===== src/rtl/x_bit_arb_mux_pkg.sv =====
// Shared types and helpers for the arbitrated mux and its arbiter.
// Priority-mode constants, select-width derivation and modular index stepping.
package x_bit_arb_mux_pkg;

  localparam int ARB_FIXED = 0;
  localparam int ARB_RR    = 1;

  typedef enum logic {
    OUT_EMPTY = 1'b0,
    OUT_FULL  = 1'b1
  } out_state_e;

  function automatic int sel_width(input int n);
    return (n > 32'sd1) ? $clog2(n) : 32'sd1;
  endfunction

  // base + off folded back into 0..n-1; off is always below n
  function automatic int wrap_add(input int base, input int off, input int n);
    int sum;
    sum = base + off;
    return (sum >= n) ? (sum - n) : sum;
  endfunction

endpackage


===== src/rtl/x_bit_arb_mux_rr_arbiter.sv =====
// Combinational request arbiter with a rotating priority pointer.
// Fixed-priority mode keeps the pointer at 0 so the lowest index always wins.
module x_bit_arb_mux_rr_arbiter
  import x_bit_arb_mux_pkg::*;
#(
  parameter int  NUM_IN  = 8,
  parameter int  RR_MODE = ARB_RR,
  localparam int SEL_W   = sel_width(NUM_IN)
) (
  input  logic              clk,
  input  logic              rst,
  input  logic [NUM_IN-1:0] req,
  input  logic              adv,
  output logic [SEL_W-1:0]  grant_idx,
  output logic              any_req
);

  localparam logic [SEL_W-1:0] LAST_IDX = SEL_W'(NUM_IN - 1);

  logic [SEL_W-1:0] ptr_r;
  logic [SEL_W-1:0] ptr_nxt_s;
  logic [SEL_W-1:0] start_s;
  logic [SEL_W-1:0] cand_s;
  logic             found_s;

  assign any_req   = |req;
  assign start_s   = (RR_MODE == ARB_RR) ? ptr_r : '0;
  assign ptr_nxt_s = (grant_idx == LAST_IDX) ? '0 : (grant_idx + SEL_W'(32'd1));

  // Scan p, p+1, ..., wrapping, and take the first requester
  always_comb begin
    grant_idx = '0;
    found_s   = 1'b0;
    cand_s    = '0;
    for (int j = 0; j < NUM_IN; j++) begin
      cand_s = SEL_W'(wrap_add(int'(start_s), j, NUM_IN));
      if (!found_s && req[cand_s]) begin
        grant_idx = cand_s;
        found_s   = 1'b1;
      end else begin
        found_s   = found_s;
      end
    end
  end

  // Pointer moves just past the winner on every transfer
  always_ff @(posedge clk or posedge rst) begin
    if (rst) begin
      ptr_r <= '0;
    end else if (adv && (RR_MODE == ARB_RR)) begin
      ptr_r <= ptr_nxt_s;
    end else begin
      ptr_r <= ptr_r;
    end
  end

endmodule


===== src/rtl/x_bit_arb_mux.sv =====
// N-input arbitrated mux: grants one requesting channel per cycle and registers its
// data and index in a single output stage that holds stable under backpressure.
module x_bit_arb_mux
  import x_bit_arb_mux_pkg::*;
#(
  parameter int  WIDTH   = 16,
  parameter int  NUM_IN  = 8,
  parameter int  RR_MODE = ARB_RR,
  localparam int SEL_W   = sel_width(NUM_IN)
) (
  input  logic                    clk,
  input  logic                    rst,
  input  logic [NUM_IN-1:0]       in_valid,
  input  logic [NUM_IN*WIDTH-1:0] in_data,
  output logic [NUM_IN-1:0]       in_ready,
  output logic                    out_valid,
  output logic [WIDTH-1:0]        out_data,
  output logic [SEL_W-1:0]        out_sel,
  input  logic                    out_ready
);

  logic [WIDTH-1:0] slice_s [NUM_IN];
  logic [SEL_W-1:0] grant_s;
  logic             any_req_s;
  logic             load_s;
  logic             adv_s;
  out_state_e       state_r, state_s;
  logic [WIDTH-1:0] data_r, data_s;
  logic [SEL_W-1:0] sel_r, sel_s;

  for (genvar i = 0; i < NUM_IN; i++) begin : g_slice
    assign slice_s[i] = in_data[i*WIDTH +: WIDTH];
  end

  // out_ready reaches in_ready only through load_s
  assign load_s = (state_r == OUT_EMPTY) | out_ready;
  assign adv_s  = load_s & any_req_s;

  x_bit_arb_mux_rr_arbiter #(
    .NUM_IN  (NUM_IN),
    .RR_MODE (RR_MODE)
  ) u_arb (
    .clk       (clk),
    .rst       (rst),
    .req       (in_valid),
    .adv       (adv_s),
    .grant_idx (grant_s),
    .any_req   (any_req_s)
  );

  // One-hot ready to the winner, only when the output stage can take a beat
  always_comb begin
    in_ready = '0;
    if (adv_s) begin
      in_ready[grant_s] = 1'b1;
    end else begin
      in_ready = '0;
    end
  end

  // Output stage: load a new beat, drain to empty, or hold under backpressure
  always_comb begin
    state_s = state_r;
    data_s  = data_r;
    sel_s   = sel_r;
    case (state_r)
      OUT_EMPTY: begin
        if (any_req_s) begin
          state_s = OUT_FULL;
          data_s  = slice_s[grant_s];
          sel_s   = grant_s;
        end else begin
          state_s = OUT_EMPTY;
        end
      end
      OUT_FULL: begin
        if (adv_s) begin
          state_s = OUT_FULL;
          data_s  = slice_s[grant_s];
          sel_s   = grant_s;
        end else if (out_ready) begin
          state_s = OUT_EMPTY;
        end else begin
          state_s = OUT_FULL;
        end
      end
      default: begin
        state_s = OUT_EMPTY;
      end
    endcase
  end

  // Output registers; reset discards any held beat
  always_ff @(posedge clk or posedge rst) begin
    if (rst) begin
      state_r <= OUT_EMPTY;
      data_r  <= '0;
      sel_r   <= '0;
    end else begin
      state_r <= state_s;
      data_r  <= data_s;
      sel_r   <= sel_s;
    end
  end

  assign out_valid = (state_r == OUT_FULL);
  assign out_data  = data_r;
  assign out_sel   = sel_r;

endmodule


===== config.mk =====
export PLATFORM = ihp-sg13g2
export DESIGN_NAME = x_bit_arb_mux
export DESIGN_NICKNAME = d
export VERILOG_FILES = /design/src/rtl/x_bit_arb_mux_pkg.sv /design/src/rtl/x_bit_arb_mux_rr_arbiter.sv /design/src/rtl/x_bit_arb_mux.sv
export SDC_FILE = /design/constraint.sdc
export NUM_CORES = 1
export LEC_CHECK = 0
export BUFFER_PORTS_ARGS = -buffer_cell sg13g2_buf_4
export CAP_MARGIN = 10
export CORE_MARGIN = 35
export CORE_UTILIZATION = 30
export DETAILED_ROUTE_END_ITERATION = 12
export SLEW_MARGIN = 10
export SYNTH_ARGS = -nofsm -noshare
export SYNTH_HDL_FRONTEND = slang
export SYNTH_SLANG_ARGS = --single-unit

===== constraint.sdc =====
create_clock -name clk -period 2.4 [get_ports clk]
set_input_delay 0.36 -clock clk [delete_from_list [all_inputs] [get_ports clk]]
set_output_delay 0.36 -clock clk [all_outputs]
set_load 0.05 [all_outputs]

# Yosys cells after proc, flatten, opt, wreduce, memory -nomap -nowiden
# Cells that the tools add are included.
dict set report classes {
  bitwise 4
  n_shift 0
  eq_ne 3
  n_lt_le_gt_ge 19
  n_div 0
  n_reduce_logical 17
  n_addsub 16
  mux 56
  n_mul 0
}
# op n
set op_table {}
lappend op_table {{two-way mux 16 bit} 4}
lappend op_table {{two-way mux 3 bit} 19}
lappend op_table {{binary-select mux 16 bit (select 3 bit)} 1}
lappend op_table {{less-than comparator 3 x 4 -> 1 bit, second input constant} 9}
lappend op_table {{greater-or-equal comparator 4 bit, second input constant} 8}
lappend op_table {{one-hot mux 16 bit (2 select lines)} 1}
lappend op_table {{binary-select mux 1 bit (select 3 bit)} 8}
lappend op_table {{subtractor 3 x 1 -> 3 bit, second input constant} 8}
lappend op_table {{two-way mux 1 bit} 19}
lappend op_table {{adder 3 x 3 -> 4 bit, second input constant} 4}
lappend op_table {{adder 3 x 2 -> 4 bit, second input constant} 2}
lappend op_table {{logical AND 1 bit} 8}
lappend op_table {{two-way mux 8 bit} 1}
lappend op_table {{OR reduction 8 bit} 1}
lappend op_table {{zero test 1 bit} 7}
lappend op_table {{one-hot mux 3 bit (2 select lines)} 1}
lappend op_table {{adder 3 x 1 -> 4 bit, second input constant} 1}
lappend op_table {{greater-or-equal comparator 3 x 4 -> 1 bit, second input constant} 1}
lappend op_table {{!= test 2 bit, second input constant} 2}
lappend op_table {{NOT 3 -> 4 bit} 1}
lappend op_table {{adder 3 x 1 -> 3 bit, second input constant} 1}
lappend op_table {{demux 1 bit (select 3 bit)} 1}
lappend op_table {{== test 3 bit, second input constant} 1}
lappend op_table {{greater-or-equal comparator 3 x 1 -> 1 bit, second input constant} 1}
lappend op_table {{other kinds (5)} 5}
dict set report totals {
  output_inout_bits 28
  n_memories 0
  latchBits 0
  ff_bits 23
  romBits 0
  mem_bits_rw 0
  wordCells 119
  in_bits 139
}

# Longest topological paths before layout
# Gate-level depths: netlist of the first run.
dict set report logic_depth {
  depth_word 32
  depth_mapped 15
  mapped_depth_nobuf 10
}

# Cells and area by module
# From an unflattened synthesis of the first run, not the netlist that was laid out.
dict set report hier_totals {
  cells_unflattened 420
  area_unflattened_um2 5790.5
}
# mod seq_area_each_um2 instances area_each_um2 cells_each
set modules_own_cells {}
lappend modules_own_cells {x_bit_arb_mux 979.8 1 3731.4 268}
lappend modules_own_cells {x_bit_arb_mux_rr_arbiter 147.0 1 2059.1 152}

# Least setup slack after synthesis of the first run
# OpenSTA, ideal clock, no wires.
dict set report synth_path {
  path_type {in2out}
  start {input port in_valid[4]}
  end {output port in_ready[1]}
  path_buffers 5
  setup_slack_ns -0.089
  t_arrival_ns 2.129
  stages 13
  required_time_ns 2.040
  cell_sequence {buf_4 > mux2_2 > buf_4 > mux4_1 > nand2b_1 > a221oi_1 > mux2_1 > a22oi_1 > buf_8 > buf_4 > buf_4 > nand2_1 > nor2_1}
}
dict set report synth_between {
  elab_chain_cells 29
  elab_cells_between_ends 53
  classes_between {2 x order compare; 34 x mux; 1 x bitwise; 16 x reduce/logical}
}
# element line_no
set synth_rtl {}
lappend synth_rtl {{start: declaration} x_bit_arb_mux.sv:13} ;# input logic [NUM_IN-1:0] in_valid,
lappend synth_rtl {{binary-select mux 1 bit (select 3 bit)} x_bit_arb_mux_rr_arbiter.sv:37} ;# if (!found_s && req[cand_s]) begin
lappend synth_rtl {{two-way mux 1 bit (not written as such)} x_bit_arb_mux_rr_arbiter.sv:37}
lappend synth_rtl {{two-way mux 1 bit} x_bit_arb_mux_rr_arbiter.sv:37}
lappend synth_rtl {{zero test 1 bit} x_bit_arb_mux_rr_arbiter.sv:37}
lappend synth_rtl {{logical AND 1 bit} x_bit_arb_mux_rr_arbiter.sv:37}
lappend synth_rtl {{two-way mux 1 bit} x_bit_arb_mux_rr_arbiter.sv:37}
lappend synth_rtl {{zero test 1 bit} x_bit_arb_mux_rr_arbiter.sv:37}
lappend synth_rtl {{logical AND 1 bit} x_bit_arb_mux_rr_arbiter.sv:37}
lappend synth_rtl {{[... 13 more ...]} n/a}
lappend synth_rtl {{zero test 1 bit} x_bit_arb_mux_rr_arbiter.sv:37}
lappend synth_rtl {{logical AND 1 bit} x_bit_arb_mux_rr_arbiter.sv:37}
lappend synth_rtl {{two-way mux 3 bit} x_bit_arb_mux_rr_arbiter.sv:37}
lappend synth_rtl {{less-than comparator 3 x 4 -> 1 bit (not written as such) or greater-or-equal comparator 3 x 1 -> 1 bit (tied branches)} x_bit_arb_mux.sv:55} ;# in_ready[grant_s] = 1'b1;
lappend synth_rtl {{logical AND 1 bit (not written as such)} x_bit_arb_mux.sv:55}
lappend synth_rtl {{two-way mux 1 bit (not written as such)} x_bit_arb_mux.sv:55}
lappend synth_rtl {{demux 1 bit (select 3 bit)} x_bit_arb_mux.sv:55}
lappend synth_rtl {{two-way mux 8 bit *} x_bit_arb_mux.sv:54} ;# if (adv_s) begin
lappend synth_rtl {{end: declaration} x_bit_arb_mux.sv:15} ;# output logic [NUM_IN-1:0] in_ready,
# Mark *: on every way between the ends. The rest lies on a longest branch, timed or not. The select of a mux whose other input is x is not followed.

# Worst setup path after layout of the first run
dict set report layout_path {
  start {register u_arb.ptr_r[1]}
  end {output port in_ready[5]}
}
dict set report layout_between {
  elab_chain_cells 31
  elab_cells_between_ends 82
  classes_between {15 x add/sub; 10 x order compare; 42 x mux; 15 x reduce/logical}
}
# element line_no
set layout_rtl {}
lappend layout_rtl {{start: declaration} x_bit_arb_mux_rr_arbiter.sv:20} ;# logic [SEL_W-1:0] ptr_r;
lappend layout_rtl {{start signal: assignment} x_bit_arb_mux_rr_arbiter.sv:51} ;# ptr_r <= ptr_nxt_s;
lappend layout_rtl {{start signal: assignment} x_bit_arb_mux_rr_arbiter.sv:53} ;# ptr_r <= ptr_r;
lappend layout_rtl {{parallel branches: the longest is 25 deep, another holds adder 3 x 1 -> 4 bit} n/a}
lappend layout_rtl {{two-way mux 3 bit *} x_bit_arb_mux_rr_arbiter.sv:37}
lappend layout_rtl {{less-than comparator 3 x 4 -> 1 bit (not written as such) or greater-or-equal comparator 3 x 1 -> 1 bit (tied branches)} x_bit_arb_mux.sv:55}
lappend layout_rtl {{logical AND 1 bit (not written as such)} x_bit_arb_mux.sv:55}
lappend layout_rtl {{two-way mux 1 bit (not written as such)} x_bit_arb_mux.sv:55}
lappend layout_rtl {{demux 1 bit (select 3 bit) *} x_bit_arb_mux.sv:55}
lappend layout_rtl {{two-way mux 8 bit *} x_bit_arb_mux.sv:54}
# Mark *: on every way between the ends. The select of a mux whose other input is x is not followed.

==> metrics.md, run 1 <==
| Metric | Value |
|---|---|
| Core footprint | `19100 um^2` |
| Post-Place Cell Area | `8070 um^2` |
| Critical Path Sink Type | `output pin` |
| Width of the die | `211 um` |
| CTS root buffer | `sg13g2_buf_8` |
| Antenna cell count | `0` |
| Proportion of netlist area held by the largest area contributor | `0.206` |
| Setup TNS | `0 ns` |
| Unrepaired setup endpoints after global routing | `yes` |
| Synth-to-layout area growth | `43.7%` |
| Starting utilization of the core area | `0.311` |
| Worst EP required | `2.04 ns` |
| Launch point of the worst reg-to-reg path | `u_arb.ptr_r[1]` |
| Placed wire-length estimate | `19.3 mm` |
| H-tree Lvls | `2` |
| Post-layout net count | `699` |
| Number of placement rows | `36` |
| Post-route fraction of the period consumed by the critical path | `0.980` |
| Wire length of the first global-routing pass | `30.2 mm` |
| Clk_skew | `0.00104 ns` |
| Arrival time worst endpoint | `1.99 ns` |
| CTS Buf Count | `5` |
| Final number of setup-violating endpoints | `0` |
| All-Layer GR Usage | `0.0623` |
| Area of the mapped netlist | `5930 um^2` |
| Full die area | `44400 um^2` |
| Inserted tap cell count | `0` |
| Number of DRC markers in iteration 0 | `253` |
| Overall die height | `211 um` |
| Type of the tightest min-delay check | `flop to flop` |
| Buf+Inv Stages, Crit Path | `3` |
| Number of global-route vias before repair | `3720` |
| TritonCTS clock tree | `done` |
| Unique cell type count in the Yosys netlist | `37` |
| Slowest library cell on the worst path | `sg13g2_dfrbpq_2` |
| Setup WS post-layout | `0.0478 ns` |
| Pins over their fanout limit | `0` |
| Average cell area after synthesis | `16.8 um^2` |
| Buffer depth of the longest clock path | `2` |
| Number of fill cells | `1158` |
| Leading area contributor after synthesis | `sg13g2_mux4_1` |
| Detailed-route wire length per cell | `39.2 um` |
| Achievable clock frequency | `425 MHz` |
| Worst skew pair latency | `0.14 ns` |
| Total of buffers placed on input and output ports | `166` |
| Fraction of final layout cells sized beyond drive strength 1 | `0.424` |
| Cells after Synth | `354` |
| Category of the most critical setup path | `flop to output pin` |
| Cell chain of the critical path | `buf_1 -> mux2_2 -> mux4_1 -> nand2b_1 -> a221oi_1 -> mux2_1 -> a22oi_1 -> buf_2 -> nand2_2 -> nor2_2 -> buf_8` |
| Largest cells by area after synthesis | `sg13g2_mux4_1 (21%), sg13g2_dfrbpq_1 (19%), sg13g2_mux2_1 (8.3%)` |
| Post-route standard cell area excluding fillers | `8520 um^2` |
| Antenna-violating nets left | `0` |
| Residual DRC | `0` |
| Via total after detailed routing | `3619` |
| Clock input transition at the sequential cells of the worst setup and hold paths | `0.03 ns` |
| Portion of the post-synthesis area used by sequential elements | `0.190` |
| Startpoint type of the worst setup path | `flop` |
| TritonCTS sink count | `23` |
| Run status | `finished clean` |
| Number of flip-flops and latches in the synthesized netlist | `23` |
| Crit path max fanout | `8` |
| Synthesized Nets | `493` |
| Number of hold violations in the final report | `0` |
| Post-detailed-routing wire length | `21.9 mm` |
| Synth warnings | `1` |
| Final weighted congestion in routability-driven placement | `0.603` |
| Max-cap violation count | `0` |
| Launch instance of the worst min-delay path | `out_data[5]` |
| Maximum number of pins on one net before global-route repair | `9` |
| Congestion Overflow GR | `0` |
| Slowest cell delay on critical path | `0.25 ns` |
| Worst hold-check slack | `0.285 ns` |
| I/O pin cnt | `167` |
| Critical path launch point | `u_arb.ptr_r[1]` |
| Initial antenna violation count | `0` |
| Count of pins over their slew limit | `0` |
| Avg Vias per Cell | `6.47` |
| First-pass DRT Iterations | `4` |
| Dpl ws | `-0.0376 ns` |
| Min Clock Period, post-route | `2.35 ns` |
| Pin slew with the least headroom to its limit | `0.289 ns` |
| Cell family contributing the most delay on the critical path | `multiplexers` |
| Slew margin rel. | `0.885` |
==> per-layer routing <==
layer   up-vias  track usage  wire length (um)
Metal5        -            0                 0
Metal4        0            0               549
Metal3      126       0.0921              8760
Metal2     1727        0.164             12600
Metal1     1766            -                 -
==> state kept, by name, summed over array words and instances (netlist names) <==
signal / cells
out_data: 16
out_sel: 3
u_arb.ptr_r: 3
out_valid: 1
==> cell type report <==
cell class,instances,area (um^2),area share
multi-input combinational,278,4000,0.470
timing repair buffer,240,3200,0.375
sequential,23,1130,0.133
clock buffer,5,118,0.0138
inverter,12,68.9,0.00809
clock inverter,1,5.44,0.000639
==> tightest hold or removal path, cell delays in order (launching register included) <==
cell	delay (ns)
sg13g2_dfrbpq_1	0.18
sg13g2_nand2_1	0.04
sg13g2_o21ai_1	0.04
==> path summary, 6_finish.rpt <==
| check | end | slack (ns) | cells after the start |
|---|---|---|---|
| min in group asynchronous | out_data[3] | 0.60 | 2 |
| max reg2reg | out_data[11] | 0.12 | 14 |
| min reg2reg | out_data[5] | 0.29 | 2 |
| max | in_ready[5] | 0.05 | 11 |
| max in group asynchronous | out_valid | 1.38 | 4 |
| min | out_data[5] | 0.29 | 2 |
==> cell families after synthesis <==
| logic type | share of synthesized area |
|---|---|
| buffers and inverters | 0.146 |
| flip-flops | 0.190 |
| multiplexers | 0.315 |
| AND/OR/NAND/NOR | 0.203 |
| XOR/XNOR | 0.00734 |
| AO/OA/AOI/OAI | 0.139 |
==> placed cells by master, fill, tap and decap left out, types with 12 or more instances in the layout <==
cell / instances
sg13g2_buf_2: 15
sg13g2_o21ai_1: 34
sg13g2_mux4_1: 32
sg13g2_a221oi_1: 16
sg13g2_nand2_1: 20
sg13g2_mux2_1: 27
sg13g2_buf_1: 47
sg13g2_dfrbpq_1: 21
sg13g2_buf_4: 163
sg13g2_buf_8: 20
sg13g2_nand2b_1: 12
sg13g2_nor2_1: 24
==> cell usage after synthesis, drive strengths merged <==
| cell | count |
|---|---|
| nor2 | 32 |
| and4 | 1 |
| a221oi | 16 |
| xnor2 | 2 |
| nor3 | 6 |
| mux4 | 32 |
| o21ai | 34 |
| a21o | 10 |
| a21oi | 10 |
| nand2 | 25 |
| nand2b | 15 |
| mux2 | 35 |
| inv | 12 |
| nor2b | 13 |
| or2 | 3 |
| nand3b | 6 |
| a22oi | 6 |
| nand3 | 11 |
| nor4 | 5 |
| and2 | 13 |
| buf | 41 |
| dfrbpq | 23 |
| xor2 | 1 |
| or3 | 2 |
==> stage by stage <==
stage / utilization / cells
2_1_floorplan: - / 354
3_3_place_gp: 0.423 / 539
3_5_place_dp: 0.423 / 539
4_1_cts: 0.433 / 550
5_1_grt: 0.447 / 559
6_report: 0.447 / 559
==> timing repair <==
action | 4_1_cts | 5_1_grt
setup buffers | 5 | 11
hold buffers | 0 | 0
gates resized for setup | 8 | 35
pin swaps | 3 | 10
setup endpoints to repair | 12 | 24
Power of run 1 is left out: the tool's default activity adds up to more than one toggle a clock period on the data nets, which glitch-free logic cannot reach.
==> run 2, diff against run 1 <==
--- a/config.mk
+++ b/config.mk
@@ -7,9 +7,13 @@
 export LEC_CHECK = 0
 export BUFFER_PORTS_ARGS = -buffer_cell sg13g2_buf_4
 export CAP_MARGIN = 10
+export CELL_PAD_IN_SITES_DETAIL_PLACEMENT = 1
+export CELL_PAD_IN_SITES_GLOBAL_PLACEMENT = 1
 export CORE_MARGIN = 35
 export CORE_UTILIZATION = 30
 export DETAILED_ROUTE_END_ITERATION = 12
+export PLACE_DENSITY_LB_ADDON = 0.1
+export SETUP_SLACK_MARGIN = 0.02
 export SLEW_MARGIN = 10
 export SYNTH_ARGS = -nofsm -noshare
 export SYNTH_HDL_FRONTEND = slang
==> run 2 against run 1 <==
Net effect:
- clock-buffer cell count stayed put
- setup slack improved by 0.036 ns
- cell area up 2.5%
- utilization rose by 1.1 points
- worst hold slack better by 0.0022 ns
- maximum frequency is 1.6% higher
==> metrics.md, run 2 (synthesis results as in run 1) <==
| Metric | Value |
|---|---|
| Run status | `finished clean` |
| CTS Buf Count | `5` |
| Pins over their fanout limit | `0` |
| Overall die height | `211 um` |
| I/O pin cnt | `167` |
| Total of buffers placed on input and output ports | `166` |
| Critical path depth | `12` |
| Unrepaired setup endpoints after global routing | `yes` |
| TritonCTS clock tree | `done` |
| Initial antenna violation count | `0` |
| Most common cell after layout, fill and taps aside | `sg13g2_buf_4` |
| Number of fill cells | `1331` |
| Avg Vias per Cell | `6.05` |
| Arrival time worst endpoint | `1.96 ns` |
| Routing usage on Metal4 | `0.000290` |
| Pin slew with the least headroom to its limit | `0.253 ns` |
| Category of the most critical setup path | `flop to output pin` |
| Starting utilization of the core area | `0.311` |
| CTS root buffer | `sg13g2_buf_8` |
| Number of placement rows | `36` |
| Depth of the worst register-to-register path | `13` |
| Via total after detailed routing | `3511` |
| Antenna cell count | `0` |
| All-Layer GR Usage | `0.0679` |
| Top library cells by usage in the layout, fill and taps aside | `sg13g2_buf_4 (168), sg13g2_buf_1 (61), sg13g2_o21ai_1 (34), sg13g2_mux4_1 (32), sg13g2_mux2_1 (27)` |
| Post-route fraction of the period consumed by the critical path | `0.965` |
| Antenna-violating nets left | `0` |
| Dpl ws | `-0.0519 ns` |
| Final weighted congestion in routability-driven placement | `0.603` |
| Congestion Overflow GR | `0` |
| Achievable clock frequency | `432 MHz` |
| Count of pins over their slew limit | `0` |
| Depth of the worst hold-timing path | `2` |
| Slowest cell delay on critical path | `0.24 ns` |
| Max-cap violation count | `0` |
| Maximum number of pins on one net before global-route repair | `9` |
| First-pass DRT Iterations | `4` |
| Worst EP required | `2.04 ns` |
| Inserted tap cell count | `0` |
| TritonCTS sink count | `23` |
| Number of DRC markers in iteration 0 | `133` |
| Min Clock Period, post-route | `2.32 ns` |
| Number of flip-flops under the largest register name | `16` |
| Area of all sequential standard cells | `1130 um^2` |
| Final number of setup-violating endpoints | `0` |
| Fraction of final layout cells sized beyond drive strength 1 | `0.417` |
| Cell type with the highest occurrence count on the critical path | `sg13g2_buf_8` |
| Buffer depth of the longest clock path | `2` |
| Detailed-route wire length per cell | `40.7 um` |
| Full die area | `44400 um^2` |
| Post-layout net count | `720` |
| Crit path max fanout | `7` |
| H-tree Lvls | `2` |
| Global-route Metal2 utilization | `0.161` |
| Wire length of the first global-routing pass | `33.0 mm` |
| Most utilized layer in the global route result | `Metal2` |
| Clock input transition at the sequential cells of the worst setup and hold paths | `0.03 ns` |
| Critical Path Sink Type | `output pin` |
| Synth-to-layout area growth | `47.3%` |
| Slew margin rel. | `0.899` |
| Cell chain of the critical path | `buf_8 -> mux2_2 -> mux4_1 -> nor4_2 -> o21ai_1 -> a221oi_1 -> a22oi_1 -> buf_8 -> buf_8 -> nand2b_2 -> nor2_2 -> buf_8` |
| Worst skew pair latency | `0.14 ns` |
| Startpoint type of the worst setup path | `flop` |
| Type of the tightest min-delay check | `flop to flop` |
| Number of hold violations in the final report | `0` |
| Cell family contributing the most delay on the critical path | `compound AO/OA/AOI/OAI gates` |
| Width of the die | `211 um` |
| Core footprint | `19100 um^2` |
| Combined area of the multi-input logic cells | `3990 um^2` |
| Post-detailed-routing wire length | `23.6 mm` |
| Grt Metal3 use | `0.115` |
| Placed wire-length estimate | `21.1 mm` |
| Residual DRC | `0` |
| Slowest library cell on the worst path | `sg13g2_mux4_1` |
| Setup WS post-layout | `0.0840 ns` |
| Number of global-route vias before repair | `4032` |
| Clk_skew | `0.00300 ns` |
| Buf+Inv Stages, Crit Path | `4` |
[run 2: cell count changes in the layout (fill, tap and decap cells not counted)]
| cell | previous run | this run |
|---|---|---|
| sg13g2_buf_1 | 47 | 61 |
| sg13g2_buf_4 | 163 | 168 |
| sg13g2_buf_8 | 20 | 22 |
| sg13g2_nand2_1 | 20 | 22 |
| sg13g2_nand2_2 | 5 | 3 |
| sg13g2_nor2b_1 | 11 | 12 |
| sg13g2_nor2b_2 | 2 | 1 |
| sg13g2_or3_1 | 2 | 1 |
| sg13g2_or3_2 | 0 | 1 |
[run 2: layer usage]
metal	vias up	share of wire	routed length, um
Metal1	1810	-	-
Metal2	1667	0.53	12500
Metal3	34	0.46	10900
Metal5	-	0	0
Metal4	0	0.0074	174
[run 2: path summary, 6_finish.rpt]
kind,start,to,slack [ns]
worst min register to register,out_sel[1],out_sel[1],0.29
worst min-delay path,out_sel[1],out_sel[1],0.29
min in group asynchronous,rst,u_arb.ptr_r[2],0.63
max in group asynchronous,rst,out_data[7],1.48
worst max register to register,u_arb.ptr_r[1],out_data[12],0.17
worst max-delay path,u_arb.ptr_r[1],in_ready[6],0.08
[run 2: worst register-to-register path, delay by kind of cell, from the launching register on]
family,cells,stage delay (ns)
flops,1,0.22
buf+inv,5,0.59
compound gates,4,0.46
mux,3,0.67
simple gates,1,0.15
[run 2: area by class of cell]
| type | count | area share |
|---|---|---|
| Multi-Input combinational cell | 278 | 0.457 |
| Timing Repair Buffer | 261 | 0.391 |
| Sequential cell | 23 | 0.129 |
| Clock buffer | 5 | 0.0135 |
| Inverter | 12 | 0.00789 |
| Clock inverter | 1 | 0.000623 |
[run 2: per-stage QoR]
stage / std cells / util / setup TNS [ns] / hold WS [ns] / instance area (um^2)
floorplan: 354 / - / -0.178 / 0.404 / 5950
global placement: 560 / 0.438 / -0.0438 / 0.275 / 8360
detailed placement: 560 / 0.438 / -0.284 / 0.282 / 8360
CTS: 572 / 0.449 / 0 / 0.290 / 8570
global route: 580 / 0.458 / -0.0513 / 0.314 / 8730
finish: 580 / 0.458 / 0 / 0.287 / 8730
[run 2: repair_timing]
action,CTS,global route
setup endpoints to repair,19,18
hold buffers,0,0
setup buffers,6,8
resized for setup,5,19
pin swaps,2,12
Power of run 2 is left out for the same reason.
